$ cat config.mk
export PLATFORM = asap7
export DESIGN_NAME = multicycle_control
export DESIGN_NICKNAME = d
export VERILOG_FILES = /design/src/rtl/multicycle_control_pkg.sv /design/src/rtl/multicycle_ctrl_outdec.sv /design/src/rtl/multicycle_control.sv
export SDC_FILE = /design/constraint.sdc
export NUM_CORES = 1
export LEC_CHECK = 0
export BUFFER_PORTS_ARGS = -buffer_cell BUFx2_ASAP7_75t_R
export CAP_MARGIN = 15
export CORE_MARGIN = 2
export CORE_UTILIZATION = 25
export CORNER = BC
export DETAILED_ROUTE_END_ITERATION = 7
export PLACE_DENSITY_LB_ADDON = 0.05
export SYNTH_ARGS = -nofsm -noshare
export SYNTH_HDL_FRONTEND = slang
export SYNTH_SLANG_ARGS = --single-unit
export TNS_END_PERCENT = 20
$ cat constraint.sdc
# times in ps, capacitances in fF
create_clock -name clk -period 160 [get_ports clk]
set_input_delay 8 -clock clk [delete_from_list [all_inputs] [get_ports clk]]
set_output_delay 8 -clock clk [all_outputs]
set_load 2 [all_outputs]
$ cat src/rtl/multicycle_control_pkg.sv
// Shared constants, state codes and control-word layout for the multi-cycle MIPS controller.
package multicycle_control_pkg;

    localparam logic [5:0] OP_RTYPE = 6'b000000;
    localparam logic [5:0] OP_LW    = 6'b100011;
    localparam logic [5:0] OP_SW    = 6'b101011;
    localparam logic [5:0] OP_BEQ   = 6'b000100;
    localparam logic [5:0] OP_ADDI  = 6'b001000;
    localparam logic [5:0] OP_J     = 6'b000010;

    localparam logic [1:0] ALU_OP_ADD   = 2'b00;
    localparam logic [1:0] ALU_OP_SUB   = 2'b01;
    localparam logic [1:0] ALU_OP_FUNCT = 2'b10;

    localparam logic [1:0] SRCB_B       = 2'b00;
    localparam logic [1:0] SRCB_FOUR    = 2'b01;
    localparam logic [1:0] SRCB_IMM     = 2'b10;
    localparam logic [1:0] SRCB_IMM_SH2 = 2'b11;

    localparam logic [1:0] PCSRC_ALU    = 2'b00;
    localparam logic [1:0] PCSRC_ALUOUT = 2'b01;
    localparam logic [1:0] PCSRC_JUMP   = 2'b10;

    // Codes 12..15 are unreachable and decode to "all outputs 0, go to FETCH".
    typedef enum logic [3:0] {
        S_FETCH    = 4'd0,
        S_DECODE   = 4'd1,
        S_MEMADR   = 4'd2,
        S_MEMRD    = 4'd3,
        S_MEMWB    = 4'd4,
        S_MEMWR    = 4'd5,
        S_RTYPE_EX = 4'd6,
        S_RTYPE_WB = 4'd7,
        S_BEQ      = 4'd8,
        S_ADDI_EX  = 4'd9,
        S_ADDI_WB  = 4'd10,
        S_JUMP     = 4'd11
    } state_t;

    typedef struct packed {
        logic       pc_write;
        logic       pc_write_cond;
        logic       ior_d;
        logic       mem_read;
        logic       mem_write;
        logic       ir_write;
        logic       mem_to_reg;
        logic       reg_dst;
        logic       reg_write;
        logic       alu_src_a;
        logic [1:0] alu_src_b;
        logic [1:0] alu_op;
        logic [1:0] pc_source;
        logic       instr_done;
        logic       illegal_op;
    } ctrl_t;

    function automatic logic is_supported_op(input logic [5:0] op);
        return (op == OP_LW) || (op == OP_SW) || (op == OP_RTYPE) ||
               (op == OP_BEQ) || (op == OP_ADDI) || (op == OP_J);
    endfunction

endpackage

$ cat src/rtl/multicycle_ctrl_outdec.sv
// Combinational output decoder: current state plus memory handshake and opcode -> control word.
module multicycle_ctrl_outdec
    import multicycle_control_pkg::*;
(
    input  state_t     i_state,
    input  logic       i_mem_ready,
    input  logic [5:0] i_op,
    output ctrl_t      o_ctrl
);

    // Memory handshake: a request (memRead/memWrite) stays asserted with a stable
    // address select until the cycle mem_ready=1; that cycle completes the access,
    // so every side effect tied to the access is qualified by i_mem_ready.
    always_comb begin
        o_ctrl = '0;
        case (i_state)
            S_FETCH: begin
                o_ctrl.mem_read  = 1'b1;
                o_ctrl.alu_src_b = SRCB_FOUR;
                o_ctrl.alu_op    = ALU_OP_ADD;
                o_ctrl.pc_source = PCSRC_ALU;
                o_ctrl.ir_write  = i_mem_ready;
                o_ctrl.pc_write  = i_mem_ready;
            end
            S_DECODE: begin
                o_ctrl.alu_src_b  = SRCB_IMM_SH2;
                o_ctrl.alu_op     = ALU_OP_ADD;
                o_ctrl.illegal_op = !is_supported_op(i_op);
            end
            S_MEMADR: begin
                o_ctrl.alu_src_a = 1'b1;
                o_ctrl.alu_src_b = SRCB_IMM;
                o_ctrl.alu_op    = ALU_OP_ADD;
            end
            S_MEMRD: begin
                o_ctrl.ior_d    = 1'b1;
                o_ctrl.mem_read = 1'b1;
            end
            S_MEMWB: begin
                o_ctrl.mem_to_reg = 1'b1;
                o_ctrl.reg_write  = 1'b1;
                o_ctrl.instr_done = 1'b1;
            end
            S_MEMWR: begin
                o_ctrl.ior_d      = 1'b1;
                o_ctrl.mem_write  = 1'b1;
                o_ctrl.instr_done = i_mem_ready;
            end
            S_RTYPE_EX: begin
                o_ctrl.alu_src_a = 1'b1;
                o_ctrl.alu_src_b = SRCB_B;
                o_ctrl.alu_op    = ALU_OP_FUNCT;
            end
            S_RTYPE_WB: begin
                o_ctrl.reg_dst    = 1'b1;
                o_ctrl.reg_write  = 1'b1;
                o_ctrl.instr_done = 1'b1;
            end
            S_BEQ: begin
                o_ctrl.alu_src_a     = 1'b1;
                o_ctrl.alu_src_b     = SRCB_B;
                o_ctrl.alu_op        = ALU_OP_SUB;
                o_ctrl.pc_source     = PCSRC_ALUOUT;
                o_ctrl.pc_write_cond = 1'b1;
                o_ctrl.instr_done    = 1'b1;
            end
            S_ADDI_EX: begin
                o_ctrl.alu_src_a = 1'b1;
                o_ctrl.alu_src_b = SRCB_IMM;
                o_ctrl.alu_op    = ALU_OP_ADD;
            end
            S_ADDI_WB: begin
                o_ctrl.reg_write  = 1'b1;
                o_ctrl.instr_done = 1'b1;
            end
            S_JUMP: begin
                o_ctrl.pc_source  = PCSRC_JUMP;
                o_ctrl.pc_write   = 1'b1;
                o_ctrl.instr_done = 1'b1;
            end
            default: o_ctrl = '0;
        endcase
    end

endmodule

$ cat src/rtl/multicycle_control.sv
// Multi-cycle MIPS main controller: state register, next-state logic and reset gating of outputs.
module multicycle_control
    import multicycle_control_pkg::*;
#(
    parameter bit MEM_WAIT_EN = 1'b1
) (
    input  logic       clk,
    input  logic       rst_n,
    input  logic [5:0] op,
    input  logic       mem_ready,
    output logic       pcWrite,
    output logic       pcWriteCond,
    output logic       iorD,
    output logic       memRead,
    output logic       memWrite,
    output logic       irWrite,
    output logic       memToReg,
    output logic       regDst,
    output logic       regWrite,
    output logic       aluSrcA,
    output logic [1:0] aluSrcB,
    output logic [1:0] alu_op,
    output logic [1:0] pcSource,
    output logic       instr_done,
    output logic       illegal_op,
    output logic [3:0] state_o
);

    state_t r_state;
    state_t w_next;
    logic   w_mem_ready;
    ctrl_t  w_ctrl;
    ctrl_t  w_ctrl_gated;

    assign w_mem_ready = MEM_WAIT_EN ? mem_ready : 1'b1;

    always_comb begin
        w_next = S_FETCH;
        case (r_state)
            S_FETCH:    w_next = w_mem_ready ? S_DECODE : S_FETCH;
            S_DECODE: begin
                case (op)
                    OP_LW, OP_SW: w_next = S_MEMADR;
                    OP_RTYPE:     w_next = S_RTYPE_EX;
                    OP_BEQ:       w_next = S_BEQ;
                    OP_ADDI:      w_next = S_ADDI_EX;
                    OP_J:         w_next = S_JUMP;
                    default:      w_next = S_FETCH;
                endcase
            end
            S_MEMADR:   w_next = (op == OP_LW) ? S_MEMRD : S_MEMWR;
            S_MEMRD:    w_next = w_mem_ready ? S_MEMWB : S_MEMRD;
            S_MEMWB:    w_next = S_FETCH;
            S_MEMWR:    w_next = w_mem_ready ? S_FETCH : S_MEMWR;
            S_RTYPE_EX: w_next = S_RTYPE_WB;
            S_RTYPE_WB: w_next = S_FETCH;
            S_BEQ:      w_next = S_FETCH;
            S_ADDI_EX:  w_next = S_ADDI_WB;
            S_ADDI_WB:  w_next = S_FETCH;
            S_JUMP:     w_next = S_FETCH;
            default:    w_next = S_FETCH;
        endcase
    end

    always_ff @(posedge clk or negedge rst_n) begin
        if (!rst_n) begin
            r_state <= S_FETCH;
        end else begin
            r_state <= w_next;
        end
    end

    multicycle_ctrl_outdec u_outdec (
        .i_state     (r_state),
        .i_mem_ready (w_mem_ready),
        .i_op        (op),
        .o_ctrl      (w_ctrl)
    );

    // Outputs are forced low combinationally so an aborted access stops the same instant.
    assign w_ctrl_gated = rst_n ? w_ctrl : '0;

    assign pcWrite     = w_ctrl_gated.pc_write;
    assign pcWriteCond = w_ctrl_gated.pc_write_cond;
    assign iorD        = w_ctrl_gated.ior_d;
    assign memRead     = w_ctrl_gated.mem_read;
    assign memWrite    = w_ctrl_gated.mem_write;
    assign irWrite     = w_ctrl_gated.ir_write;
    assign memToReg    = w_ctrl_gated.mem_to_reg;
    assign regDst      = w_ctrl_gated.reg_dst;
    assign regWrite    = w_ctrl_gated.reg_write;
    assign aluSrcA     = w_ctrl_gated.alu_src_a;
    assign aluSrcB     = w_ctrl_gated.alu_src_b;
    assign alu_op      = w_ctrl_gated.alu_op;
    assign pcSource    = w_ctrl_gated.pc_source;
    assign instr_done  = w_ctrl_gated.instr_done;
    assign illegal_op  = w_ctrl_gated.illegal_op;
    assign state_o     = r_state;

endmodule

==> impl_metrics.ini, run 1 <==
[status]
outcome = complete, but fails checks
violations = setup timing

[logic_synthesis]
synthAdderAreaFrac = 0
async_flop_share = 1.00
synth_cells = 87
synthDistinctLibCells = 30
avgSynthCellArea_sq_um = 0.111
synth_simple_gate_area_frac = 0.511
yosysSeqAreaShare = 0.157
ys.flop_type = DFFASRHQNx1
ys_seq_elements = 4
synth_comb_area_leader = simple AND/OR/NAND/NOR gates
synth-compound-area-share = 0.169
yosys_warnings = 1
syn_area_sq_um = 9.67
synth_xor_area_frac = 0.0513

[setup_path]
crit_family = flip-flops
worstPathRequired_ps = 152
crit_path_end_kind = output pin
slowest_stage = DFFASRHQNx1
crit_chain = INVx2, AND3x1, AO21x1, AND2x2, BUFx3
startpoint_type = flip-flop
cpPeakStageDelay_ps = 56
r2r_slack_ps = 3
worstPathMaxFanout = 8
worst-path-buf-inv = 2
crit_type = flip-flop to output pin
crit_arrival_ps = 165

[clocking]
clock_tree.root_cell = BUFx2
cts.sinks = 4
cts_max_path_buffers = 2
clk_latency_ps = 26
cts-buffers-inserted = 3
cts_tree = done
path_clk_slew_ps = 9
htreeDepth = 1

[sta]
fin_crit_sh = 1.08
final_max_slew_viol_count = 0
rsz0062_at_grt = yes
setup_slack_ps = -12.9
finalHoldViolations = 0
whs_ps = 9.18
slew-limit-headroom = 0.859
fin_crit_ps = 173
clock_skew_ps = 1.69
worst_pin_slew_ps = 45.0
finalSetupViolCount = 16
max_freq_mhz = 5780

[layout]
diodes = 0
utilization = 0.425
syn_to_final_growth_pct = 60.9
fill_cells = 202
fin_area_sq_um = 15.6
nNetsFinal = 149
seqCellArea_sq_um = 1.52
largest_register_ffs = 4
final_layout_size_suffix_gt1_frac = 0.616
multi_input_area_sq_um = 7.28

[detailed_routing]
vias_per_cell = 5.63
routedWlPerCell_um = 1.68
via_count = 1025
wl_m4_um = 29
wl_um = 305
ant_nets = 0
route.m3.wl_um = 137
drcViolationCount = 0
wl_m2_um = 115
drt_iter0_markers = 48
drt-pass1-iter-count = 2

[placement]
dpl_cell_area_sq_um = 13.2
place_congestion = 0.482
dp_slack_ps = 10.5
hpwl_um = 235
numPortBuffers = 30

[global_routing]
grt_overflow = 0
grt_usage = 0.0368
grt_pass1_wl_um = 484
grt_pass1_vias = 980
grt_max_degree = 11

[worst_hold_path]
worstHoldPathType = primary input to flip-flop

[die]
ios = 31
rows = 22
die_y_um = 10.2
dieArea_sq_um = 104
initial_core_util = 0.264
fp.dieW_um = 10.2
coreArea_sq_um = 36.6

[pwr]
powerDensity_mw_per_mm2 = 12600
peakVddDrop_uv = 2850
leakagePower_nw = 11.8
total_power_w = 0.000196

[job]
cap_viol_max_count = 0
-- worst register-to-register path, stage delays in order (launching register included) --
cell         delay [ps]
DFFASRHQNx1          50
BUFx6f               21
NOR2x2                9
BUFx3                15
AND3x1               18
OR3x1                12
AO221x1              18
-- stage by stage --
step | cells | setup TNS, ps
2_1_floorplan | 90 | 0
3_3_place_gp | 161 | 0
3_5_place_dp | 161 | 0
4_1_cts | 182 | -115
5_1_grt | 182 | -201
6_report | 182 | -116
-- final timing paths --
check,start,to,cells after the start
worst max-delay path,state_o[3],aluSrcA,5
worst max register to register,state_o[0],state_o[2],6
min in group asynchronous,rst_n,state_o[0],3
max in group asynchronous,rst_n,state_o[3],3
worst min-delay path,mem_ready,state_o[0],3
worst min register to register,state_o[2],state_o[3],4
-- layout by cell type, fill, tap and decap left out --
| master | count |
|---|---|
| BUFx3 | 28 |
| BUFx2 | 22 |
| AND3x1 | 10 |
| AND2x2 | 7 |
| AND4x1 | 7 |
| OR3x1 | 5 |
| AO21x1 | 5 |
| BUFx6f | 5 |
| DFFASRHQNx1 | 4 |
| TIEHIx1 | 4 |
| INVx2 | 3 |
| INVx1 | 3 |
| NOR2x1 | 3 |
| AND5x1 | 2 |
| AND3x2 | 2 |
| NAND3x1 | 2 |
| AOI211x1 | 2 |
| OA211x2 | 2 |
| OR3x2 | 2 |
| NOR2x2 | 2 |
| AO221x1 | 2 |
| NAND2x1 | 2 |
| OA21x2 | 2 |
| INVx5 | 1 |
| AO32x1 | 1 |
| XNOR2x2 | 1 |
| OR4x2 | 1 |
| XOR2x2 | 1 |
| NAND2x2 | 1 |
| AND3x4 | 1 |
| AND4x2 | 1 |
| AND2x4 | 1 |
| XNOR2x1 | 1 |
| OR2x2 | 1 |
| BUFx4f | 1 |
-- cells by family (layout without fill, tap and decap cells) --
family / Yosys count / after routing
AND/OR/NAND/NOR: 50 / 50
buffers and inverters: 15 / 63
AO/OA/AOI/OAI: 14 / 14
flip-flops: 4 / 4
XOR/XNOR: 3 / 3
other: 1 / 4
-- cells in the mapped netlist (2+ instances only) --
master	number	area share
INVx1	3	0.014
NAND3x1	2	0.033
OA211x2	2	0.024
AND5x1	2	0.024
AND2x2	8	0.072
AOI211x1	2	0.036
NAND2x1	3	0.027
INVx2	4	0.024
NOR2x1	4	0.036
AO21x1	5	0.045
OR3x2	2	0.021
DFFASRHQNx1	4	0.16
OA21x2	2	0.021
AO221x1	2	0.030
BUFx3	3	0.027
AND4x1	7	0.074
BUFx2	4	0.030
AND3x1	12	0.11
OR3x1	5	0.045
-- where the power goes --
group | switching, W | leakage (nW) | internal (W)
Sequential | 0.00000302 | 0.413 | 0.0000274
Combinational | 0.0000602 | 11.2 | 0.0000631
Clock | 0.0000174 | 0.130 | 0.0000247
Total | 0.0000806 | 11.8 | 0.000115
-- layer usage --
| metal | global-route usage | part of all wire |
|---|---|---|
| M2 | 0.0769 | 0.38 |
| M3 | 0.0690 | 0.45 |
| M4 | 0.0139 | 0.095 |
| M5 | 0.0200 | 0.075 |
| M6 | 0 | 0 |
| M7 | 0 | 0 |
-- cell type report --
class | count | area share
inverter | 7 | 0.0262
sequential | 4 | 0.0975
tie | 4 | 0.0112
clock buffer | 3 | 0.0141
timing repair buffer | 53 | 0.301
tap | 44 | 0.0825
multi-input combinational | 67 | 0.468
-- what timing repair did --
action	CTS	global route
pin swaps	11	3
hold buffers	2	0
setup buffers	15	0
endpoints found under the hold margin	4	0
resized for setup	22	3
setup endpoints to repair	15	18
gates cloned	1	0
No activity file was read; power rests on OpenSTA's default activity.
==> run 2, diff against run 1 <==
CORE_MARGIN = unset   (was 2)
==> run 2 against run 1 <==
  * The run still ends with setup timing unresolved
  * Global-route usage is 1.6 points higher
  * Non-clock buffer count is 5 lower
  * Utilization is 1.6 points lower
  * Sequential power is 1% lower
  * Register-to-register slack hardly changed
  * Via count is 3.0% lower
  * Count of clock-buffer cells in the layout stayed put
  * Clock power is 4% lower
  * Sequential share of layout area is 0.39 points higher
  * Fmax is 1.8% higher
  * Die area is 35% lower
==> impl_metrics.ini, run 2 (synthesis results as in run 1) <==
[sta]
rsz0062_at_grt = yes
clock_skew_ps = 0.885
max_freq_mhz = 5890
finalSetupViolCount = 16
worst_pin_slew_ps = 37.3
fin_crit_sh = 1.06
fin_crit_ps = 170
final_max_slew_viol_count = 0
slew-limit-headroom = 0.883
finalHoldViolations = 0
setup_slack_ps = -9.77

[setup_path]
cpPeakStageDelay_ps = 44
slowest_stage = DFFASRHQNx1
setup.worst_path.start = state_o[2]
r2r-end = state_o[2]
crit_arrival_ps = 162
r2r_slack_ps = 4
cp.depth = 5
startpoint_type = flip-flop
worstPathRequired_ps = 152
crit_chain = BUFx6f, BUFx3, AND4x1, OA21x2, BUFx2
reg2reg_from = state_o[1]
crit_family = buffers and inverters
rr_worst_depth = 6
worst-path-buf-inv = 3
worstPathMaxFanout = 5
crit_end = aluSrcB[1]
crit_type = flip-flop to output pin
crit_path_end_kind = output pin

[detailed_routing]
ant_nets = 0
wl_um = 279
vias_per_cell = 5.62
routedWlPerCell_um = 1.58
drt_iter0_markers = 19
via_count = 994
drt-pass1-iter-count = 2
drcViolationCount = 0

[layout]
fill_cells = 220
fin_area_sq_um = 15.0
seqCellArea_sq_um = 1.52
final_cell_mix = BUFx2 (28), BUFx3 (19), AND3x1 (10)
final_common_cell = BUFx2
multi_input_area_sq_um = 7.28
nNetsFinal = 144
final_layout_size_suffix_gt1_frac = 0.609
diodes = 0
final_cells = 177
largest_register_ffs = 4
syn_to_final_growth_pct = 54.7

[global_routing]
grt_pass1_vias = 965
grt_overflow = 0
grt_pass1_wl_um = 457
grt_usage = 0.0532
grt_max_degree = 10

[status]
violations = setup timing
outcome = complete, but fails checks

[die]
initial_core_util = 0.264
ios = 31
rows = 22
coreArea_sq_um = 36.6
dieArea_sq_um = 67.5
fp.dieW_um = 8.22
die_y_um = 8.22

[clocking]
clock_tree.root_cell = BUFx2
cts-buffers-inserted = 3
cts_tree = done
clk_latency_ps = 26
cts.sinks = 4
htreeDepth = 1
cts_max_path_buffers = 2
path_clk_slew_ps = 7

[placement]
place_congestion = 0.458
dpl_cell_area_sq_um = 13.4
numPortBuffers = 30
place_inst = 164
hpwl_um = 217

[worst_hold_path]
worstHoldPathType = primary input to async pin

[pwr]
leakagePower_nw = 11.1
powerDensity_mw_per_mm2 = 12700
peakVddDrop_uv = 1940

[job]
cap_viol_max_count = 0
-- run 2: cell count changes in the layout (fill, tap and decap cells not counted), sizes merged --
cell / before / now
BUF: 56 / 51
-- run 2: report_power, final --
| part | internal [W] | switching [W] | total, W |
|---|---|---|---|
| combinational | 0.0000588 | 0.0000602 | 0.000119 |
| sequential | 0.0000275 | 0.00000259 | 0.0000301 |
| clock | 0.0000247 | 0.0000160 | 0.0000407 |
| total | 0.000111 | 0.0000788 | 0.000190 |
-- run 2: timing repair --
action,CTS,global route
hold buffers,2,0
pin swaps,8,2
endpoints found under the setup margin,18,18
setup buffers,6,1
gates cloned,1,0
hold endpoints to repair,4,0
resized for setup,16,5
-- run 2: tightest hold or removal path: stages --
cell and delay (ps):
BUFx2 10, BUFx2 15, BUFx2 18
-- run 2: worst min path at each step --
| stage | from | end | slack (ps) | cells after the start |
|---|---|---|---|---|
| 6_report | rst_n | state_o[0] | 6 | 3 |
| 2_1_floorplan | rst_n | state_o[0] | -9 | 0 |
| 3_3_place_gp | rst_n | state_o[3] | 13 | 1 |
| 3_5_place_dp | rst_n | state_o[3] | 13 | 1 |
| 4_1_cts | rst_n | state_o[0] | 7 | 3 |
| 5_1_grt | rst_n | state_o[0] | 7 | 3 |
-- run 2: through the flow --
stage	hold slack (ps)	total power [W]	setup WS (ps)	TNS (ps)	util
final	5.64	0.000190	-9.77	-94.1	0.409
after global routing	7.05	0.000197	-14.1	-173	0.409
after CTS	6.72	0.000186	-10.1	-86.8	0.402
after detailed placement	13.4	0.000132	4.24	0	0.365
after global placement	13.4	0.000132	5.82	0	0.365
after floorplan	-8.90	0.000101	9.52	0	-
-- run 2: per-layer routing --
layer,wire length [um],global-route usage
M2,115,0.119
M3,134,0.109
M4,18,0.0129
M5,10,0.0174
M6,0,0
M7,0,0
-- run 2: cell type report --
type | count | share of cell area
sequential | 4 | 0.101
multi-input combinational | 67 | 0.486
tie | 4 | 0.0117
clock buffer | 3 | 0.0146
inverter | 7 | 0.0283
tap | 44 | 0.0858
timing repair buffer | 48 | 0.272
==> run 3, diff against run 2 <==
SLEW_MARGIN = 20   (was unset)
TNS_END_PERCENT = 1   (was 20)
==> run 3 against run 2 <==
  * Cell count unchanged
  * Highest routed layer unchanged
  * Global-route usage down 0.097 points
  * Worst hold slack better by 0.33 ps
  * The run still ends with setup timing unresolved
  * Sequential cell count unchanged
  * Largest power group unchanged
  * Wire length down 1.4%
==> impl_metrics.ini, run 3 (synthesis results as in run 1) <==
[global_routing]
grt_pass1_wl_um = 450
grt.busiest_layer = M2
grt_max_degree = 12
m3_usage = 0.106
grt_use_m4 = 0.0129
m2_usage = 0.118
grt_overflow = 0
grt_usage = 0.0522
grt_pass1_vias = 950

[detailed_routing]
drt_iter0_markers = 11
vias_per_cell = 5.64
routedWlPerCell_um = 1.55
via_count = 998
wl_um = 275
drt-pass1-iter-count = 3
wl_m4_um = 17
route.m3.wl_um = 133
ant_nets = 0
drcViolationCount = 0
wl_m2_um = 114

[sta]
fin_crit_sh = 1.06
finalSetupViolCount = 16
rsz0062_at_grt = yes
final_max_slew_viol_count = 0
clock_skew_ps = 0.777
slew-limit-headroom = 0.884
worst_pin_slew_ps = 37.2
whs_ps = 5.97
max_freq_mhz = 5880
fin_crit_ps = 170
finalHoldViolations = 0
setup_slack_ps = -10.1

[layout]
nNetsFinal = 144
final_common_cell = BUFx2
final_cell_mix = BUFx2 (28), BUFx3 (19), AND3x1 (10)
diodes = 0
fin_area_sq_um = 15.0
syn_to_final_growth_pct = 54.7
largest_register_ffs = 4
final_layout_size_suffix_gt1_frac = 0.609

[setup_path]
crit_chain = BUFx6f, BUFx3, AND4x2, OR2x2, BUFx3
slowest_stage = DFFASRHQNx1
rr_worst_depth = 6
crit_path_end_kind = output pin
reg2reg_from = state_o[2]
crit_type = flip-flop to output pin
crit_end = pcWrite
cpPeakStageDelay_ps = 46
startpoint_type = flip-flop
setup.worst_path.start = state_o[0]
cp.depth = 5
worstPathMaxFanout = 8
critPathMostFrequentCell = BUFx3
r2r_slack_ps = 6
worstPathRequired_ps = 152
crit_arrival_ps = 162
crit_family = buffers and inverters
r2r-end = state_o[1]
worst-path-buf-inv = 3

[placement]
dpl_cell_area_sq_um = 13.4
place_congestion = 0.458
numPortBuffers = 30
dp_slack_ps = 4.24
hpwl_um = 217

[die]
dieArea_sq_um = 67.5
initial_core_util = 0.264
coreArea_sq_um = 36.6
rows = 22
fp.dieW_um = 8.22
ios = 31
die_y_um = 8.22

[clocking]
cts.sinks = 4
htreeDepth = 1
path_clk_slew_ps = 7
cts_max_path_buffers = 2
clk_latency_ps = 25
clock_tree.root_cell = BUFx2
cts_tree = done
cts-buffers-inserted = 3

[status]
violations = setup timing
outcome = complete, but fails checks

[pwr]
powerDensity_mw_per_mm2 = 12800
leakagePower_nw = 11.0
peakVddDrop_uv = 1940
total_power_w = 0.000191

[worst_hold_path]
worstHoldPathType = primary input to async pin

[job]
cap_viol_max_count = 0
run 3: cell type report:
class / instances / area, sq um
fillers: 218 / 21.6
tie cells: 4 / 0.175
clock buffers: 3 / 0.219
repair buffers: 48 / 4.07
inverters: 7 / 0.423
multi-input cells: 67 / 7.28
well taps: 44 / 1.28
flip-flops and latches: 4 / 1.52
run 3: how the worst min path moves through the flow:
| stage | end | slack [ps] |
|---|---|---|
| after floorplan | state_o[0] | -9 |
| after global placement | state_o[3] | 13 |
| after detailed placement | state_o[3] | 13 |
| after CTS | state_o[0] | 7 |
| after global routing | state_o[0] | 7 |
| final | state_o[0] | 6 |
run 3: per-layer routing:
| metal | vias up | part of all wire |
|---|---|---|
| M5 | 0 | 0.033 |
| M1 | 401 | - |
| M4 | 18 | 0.062 |
| M7 | - | 0 |
| M6 | 0 | 0 |
| M3 | 41 | 0.48 |
| M2 | 538 | 0.41 |
run 3: what timing repair did:
action,CTS,global route
hold buffers,2,0
hold endpoints to repair,4,0
gates cloned,1,0
setup endpoints to repair,18,18
pin swaps,8,2
resized for setup,16,5
setup buffers,4,3
run 3: tightest hold or removal path: stages:
cell	delay [ps]
BUFx2	10
BUFx2	15
BUFx2	18
run 3: report_power, final:
| group | switching [W] | internal [W] |
|---|---|---|
| Combinational | 0.0000607 | 0.0000601 |
| Clock | 0.0000155 | 0.0000247 |
| Sequential | 0.00000259 | 0.0000275 |
run 3: metrics by stage:
stage	TNS, ps	std cells	util
after global routing	-174	177	0.409
after floorplan	0	90	-
after global placement	0	164	0.365
after CTS	-91.5	174	0.398
after detailed placement	0	164	0.365
final	-92.5	177	0.409
